## config.mk

```make
export PLATFORM = asap7
export DESIGN_NAME = prod_bcd_conv
export DESIGN_NICKNAME = d
export VERILOG_FILES = /design/src/rtl/prod_bcd_conv.sv
export SDC_FILE = /design/constraint.sdc
export NUM_CORES = 1
export LEC_CHECK = 0
export BUFFER_PORTS_ARGS = -buffer_cell BUFx2_ASAP7_75t_R
export CAP_MARGIN = 20
export CORE_UTILIZATION = 59
export CORNER = TC
export CTS_BUF_LIST = BUFx4_ASAP7_75t_R BUFx8_ASAP7_75t_R
export CTS_CLUSTER_DIAMETER = 8
export DETAILED_ROUTE_END_ITERATION = 6
export PLACE_DENSITY_LB_ADDON = 0.05
export SLEW_MARGIN = 0
export SYNTH_ARGS = -nofsm -noshare
export SYNTH_HDL_FRONTEND = slang
export SYNTH_SLANG_ARGS = --single-unit
```

## constraint.sdc

```tcl
# times in ps, capacitances in fF
create_clock -name clk -period 250 [get_ports clk]
set_clock_uncertainty 10 [all_clocks]
set_input_delay 50 -clock clk [delete_from_list [all_inputs] [get_ports clk]]
set_output_delay 50 -clock clk [all_outputs]
set_load 2 [all_outputs]
```

## src/rtl/prod_bcd_conv.sv

```systemverilog
// prod_bcd_conv: 16-bit binary to 5-digit BCD by shift-and-add-3; bcd/valid 17 cycles after start, start ignored while busy.
// Optional leading-zero blanking flags when PROD_BCD_BLANK_EN is defined; otherwise blank is tied low.
module prod_bcd_conv (
  input  logic        clk,
  input  logic        rst,
  input  logic        start,
  input  logic [15:0] bin,
  output logic [19:0] bcd,
  output logic        valid,
  output logic        busy,
  output logic [4:0]  blank
);

  typedef enum logic [1:0] {IDLE, SHIFT, DONE} state_t;

  state_t      state;
  state_t      state_nxt;
  logic [35:0] scratch;
  logic [35:0] scratch_adj;
  logic [4:0]  cnt;

  always_ff @(posedge clk) begin
    if (rst) state <= IDLE;
    else     state <= state_nxt;
  end

  always_comb begin
    state_nxt = state;
    case (state)
      IDLE:    if (start) state_nxt = SHIFT;
      SHIFT:   if (cnt == 5'd15) state_nxt = DONE;
      DONE:    state_nxt = IDLE;
      default: state_nxt = IDLE;
    endcase
  end

  assign busy = (state != IDLE);

  // Nibbles >= 5 would exceed 9 after the shift, so pre-correct them by 3.
  always_comb begin
    scratch_adj = scratch;
    for (int i = 0; i < 5; i++) begin
      if (scratch[16+4*i +: 4] >= 4'd5)
        scratch_adj[16+4*i +: 4] = scratch[16+4*i +: 4] + 4'd3;
    end
  end

  always_ff @(posedge clk) begin
    if (rst) begin
      scratch <= '0;
      cnt     <= '0;
      bcd     <= '0;
      valid   <= 1'b0;
    end else begin
      valid <= 1'b0;
      case (state)
        IDLE: begin
          if (start) begin
            scratch <= {20'b0, bin};
            cnt     <= '0;
          end
        end
        SHIFT: begin
          scratch <= {scratch_adj[34:0], 1'b0};
          cnt     <= cnt + 5'd1;
        end
        DONE: begin
          bcd   <= scratch[35:16];
          valid <= 1'b1;
        end
        default: ;
      endcase
    end
  end

`ifdef PROD_BCD_BLANK_EN
  logic z4, z3, z2, z1;

  assign z4 = (scratch[35:32] == 4'd0);
  assign z3 = (scratch[31:28] == 4'd0);
  assign z2 = (scratch[27:24] == 4'd0);
  assign z1 = (scratch[23:20] == 4'd0);

  // The ones digit is always shown, so a zero result still displays "0".
  always_ff @(posedge clk) begin
    if (rst)
      blank <= '0;
    else if (state == DONE)
      blank <= {z4, z4 & z3, z4 & z3 & z2, z4 & z3 & z2 & z1, 1'b0};
  end
`else
  assign blank = 5'b00000;
`endif

endmodule

```

# Word-level counts from Yosys, hierarchy flattened
# Cells that the tools add are included.
dict set report word_totals {
  input_bits 19
  ff_bits 64
}
dict set report classes {
  add_sub_neg 6
  n_mux 13
  eq_ne 5
  n_reduce_logical 5
  n_lt_le_gt_ge 5
}
# cell n
set op_table {}
lappend op_table {{36-bit one-hot mux with 2 select lines} 1}
lappend op_table {{36-bit 2-to-1 mux} 1}
lappend op_table {{4-bit by 3-bit >= comparator with 1-bit output (second input constant)} 5}
lappend op_table {{4-bit by 2-bit adder with 4-bit output (second input constant)} 4}
lappend op_table {{4-bit 2-to-1 mux} 4}
lappend op_table {{5-bit one-hot mux with 2 select lines} 1}
lappend op_table {{5-bit by 1-bit adder with 5-bit output (second input constant)} 1}
lappend op_table {{5-bit by 4-bit == test with 1-bit output (second input constant)} 1}
lappend op_table {{5-bit 2-to-1 mux} 1}
lappend op_table {{2-bit 2-to-1 mux} 2}
lappend op_table {{2-bit inequality test (second input constant)} 2}
lappend op_table {{2-bit one-hot mux with 2 select lines} 1}
lappend op_table {{2-bit AND reduction} 2}
lappend op_table {{2-bit nonzero test} 2}
lappend op_table {{3-bit by 2-bit adder with 3-bit output (second input constant)} 1}
lappend op_table {{3-bit 2-to-1 mux} 1}
lappend op_table {{2-bit by 1-bit == test with 1-bit output (second input constant)} 1}
lappend op_table {{2-bit == test (second input constant)} 1}
lappend op_table {{2-bit zero test} 1}
lappend op_table {{1-bit 2-to-1 mux} 1}

# Depth between registers and ports, before layout
dict set report depth {
  word_depth 3
  depth_mapped 7
}

# Worst setup path after synthesis
# No wires, ideal clock.
dict set report synth_timing {
  kind {flip-flop to flip-flop}
  start {register state[0]}
  end {register cnt[3]}
  t_arrival_ps 191.5
  period_less_slack_ps 222.6
  setup_slack_ps 27.4
  path_buffers 3
  path_stages_with_launch 8
  path_cell_list {DFFHQNx1 -> BUFx6f -> INVx5 -> OAI21x1 -> BUFx6f -> NAND2x2 -> BUFx12f -> AOI22x1}
}
dict set report synth_between {
  elab_chain_len 3
  elab_cells_between_ends 6
  classes_between {eq/ne (2); mux (1); reduce/logical (3)}
}
# item line
set synth_rtl {}
lappend synth_rtl {{start, declared} 16} ;# state_t state;
lappend synth_rtl {{start signal, assigned} 24} ;# else state <= state_nxt;
lappend synth_rtl {{2-bit by 1-bit == test with 1-bit output or 2-bit zero test (tied branches)} 56} ;# case (state)
lappend synth_rtl {{2-bit nonzero test (no source line) or 2-bit inequality test (tied branches)} --}
lappend synth_rtl {{2-bit AND reduction (no source line)} --}
lappend synth_rtl {{end signal, assigned} 65} ;# cnt <= cnt + 5'd1;
lappend synth_rtl {{end, declared} 20} ;# logic [4:0] cnt;
# Parallel ways exist; a longest one is shown, timed or not.
# A chain may end at the register's enable or synchronous reset.

# Final worst setup path
dict set report layout_timing {
  start {register state[1]}
  end {output port busy}
}
dict set report layout_between {
  elab_chain_len 1
}
# item line
set layout_rtl {}
lappend layout_rtl {{2-bit nonzero test} 37} ;# assign busy = (state != IDLE);
lappend layout_rtl {{end, declared} 10} ;# output logic busy,
# No other way between the ends.

==> metrics.txt <==
cell taking the most area after synthesis=DFFHQNx1; worst setup path category=register to primary output; vias in the first global route=2907; Worst Path Max Fanout=8; net switching fraction of the power=24.3%; area occupied by multi-input gates=20.0 um^2; first-pass GRT wire length=1270 um; I/O pins=46; WL/cell=1.71 um; CTS max path bufs=2; simple logic cell fraction of the synthesized area=12.9%; worst-margin pin slew=96.6 ps; crit-path cells=BUFx3 -> NAND2x2 -> BUFx6f; FMAX=4080 MHz; DRC marker count from the first detailed-route iteration=78; Max Slew Vio Count=0; NetSw=143 uW; share of layout cells above drive strength 1=35.5%; Synth area leaders=DFFHQNx1 (42%), OA211x2 (7.1%), INVx1 (6.3%), OAI22x1 (5.9%), AO32x1 (5.5%); area of the die=114 um^2; Final Non-Filler Cells=456; power density cells=11700 nW/um^2; # H-tree levels=3; synth unique cells=29; Clock Latency Late Sink=61 ps; LEAKAGE=47.9 nW; register area=18.7 um^2; Compound-Gate Fraction of Synth Area=30.3%; Max stage delay cell, worst path=DFFHQNx2; outcome=complete, no violations; # rows=31; via/cell ratio=7.00; nets=409; fin area=50.2 um^2; cell area after synthesis=44.2 um^2; Worst Setup End Kind=primary output; Worst VDD drop=3.78 mV; data required time of the critical path=190 ps; Post-Syn Area per Cell=0.127 um^2; Primary FF master, synth=DFFHQNx1; CP max stage delay=62 ps; clock share of power=36.4%; Pint=445 uW; CP top delay family=flip-flops; top cell type's share of synthesized area=42.2%; CTS clk-pin slew, worst paths=21 ps; DIE HEIGHT=10.7 um; Vias=3190; final hold vios=0; Hold WC Path Type=input port to register; Root Driver=BUFx4; Yosys reg bits=64; final setup fails=0; Initial Util=61.5%; Fillers=395; Synth top cells by count=DFFHQNx1 (64), INVx1 (64), AO21x1 (27), OA211x2 (27), OR3x1 (27); sequential power share=53.7%; area post-placement=47.6 um^2; CP arrival=185 ps; Async SR Flop Fraction=0%; post-DP HPWL=518 um; Combinational Power Share=9.9%; Placer Congestion=0.550; max-cap violations=0; xor and xnor area share after synthesis=1.81%; ant diodes=0; DR DRC count=0; GRT Total Usage=8.64%; final WL=778 um; final setup TNS=0 ps; TritonCTS Sinks=64; Congestion Overflow GR=0; Syn Inst Count=347; RSZ-0062 raised after global routing=no; post-synthesis sequential area ratio=42.2%; Pre-antenna DRT Iters=4; Critical Path Start Type=register; floorplan core area=71.9 um^2; placed insts=435; Syn. warnings=1; worst rel slew slack=69.8%; largest family of logic cells by synthesized area=compound AO/OA/AOI/OAI gates; Tmin final=245 ps; Port Buffer Count=40; ANT nets after route=0; Die X=10.7 um; Final Cycle Share=98.0%; CTS Buf Count=9; Crit path buffers/inverters=2; largest net degree at the start of global routing=37; total power=588 uW; adder-cell share of the synthesized area=0%; CTS tree=built; Area growth syn-to-layout=13.5%
## placed cells by master (no fill, tap or decap), drive strengths merged, types with 2 or more instances in the layout
| cell | count |
|---|---|
| NAND2 | 12 |
| OA211 | 27 |
| NOR2 | 4 |
| INV | 70 |
| AO32 | 21 |
| AND4 | 2 |
| OR4 | 2 |
| AO22 | 2 |
| OAI22 | 18 |
| OA21 | 20 |
| AND3 | 6 |
| XNOR2 | 5 |
| OAI21 | 3 |
| DFFHQN | 64 |
| BUF | 69 |
| TIELO | 5 |
| AND2 | 8 |
| OR3 | 27 |
| AO21 | 27 |
## tightest hold or removal path, cell delays in order
cell and delay, ps:
BUFx2 13, BUFx2 20, NOR2x1 12
## through the flow
step                      util, %  setup slack (ps)  hold WS [ps]
final                        69.8              5.12          9.46
after detailed placement     66.3             -2.55          41.7
after CTS                    69.5              1.78          10.1
after floorplan                 -              27.4          37.2
after global placement       66.3             -1.01          41.0
after global routing         69.8             0.172          8.86
## final cells by class
| type | count | area share [%] |
|---|---|---|
| multi-input combinational | 186 | 40.0 |
| sequential | 64 | 37.2 |
| timing repair buffer | 57 | 9.50 |
| inverter | 67 | 6.02 |
| tap | 62 | 3.60 |
| clock buffer | 12 | 2.88 |
| tie | 5 | 0.436 |
| clock inverter | 3 | 0.378 |
## state kept, by name (all words and copies together) (netlist names)
name and cells:
valid 1, scratch 36, state 2, bcd 20, cnt 5
## layer usage
layer | routed length, um | GRT usage (%) | part of all wire, %
M2 | 286 | 19.3 | 37
M3 | 373 | 16.8 | 48
M4 | 88 | 2.99 | 11
M5 | 29 | 3.23 | 3.7
M6 | 0 | 0 | 0
M7 | 0 | 0 | 0
## cell families (layout without fill, tap and decap cells)
| group | after synthesis | in the layout |
|---|---|---|
| xor gates and xnor gates | 5 | 5 |
| DFF | 64 | 64 |
| and+or+nand+nor | 62 | 62 |
| buffers and inverters | 96 | 139 |
| other | 1 | 5 |
| AOI/OAI and AO/OA | 119 | 119 |
## path summary, 6_finish.rpt
check        startpoint         end  slack, ps  cells past startpoint
max            state[1]        busy          5                      3
min                 rst      cnt[1]          9                      3
max reg2reg    state[0]     bcd[12]         10                      4
min reg2reg  scratch[4]  scratch[4]         42                      1
## power by group through the flow
stage / sequential, mW / combinational (mW) / clock, mW
after detailed placement: 0.328 / 0.0533 / 0
after global placement: 0.328 / 0.0532 / 0
after floorplan: 0.327 / 0.0490 / 0
after CTS: 0.316 / 0.0571 / 0.215
after global routing: 0.316 / 0.0608 / 0.224
final: 0.316 / 0.0581 / 0.214
## repair_timing
action	in CTS	in global routing
hold buffers	1	0
cloned	1	0
setup buffers	4	0
endpoints found under the setup margin	3	2
hold endpoints to repair	1	0
gates resized for setup	6	4
(Power assumes the default switching activity.)
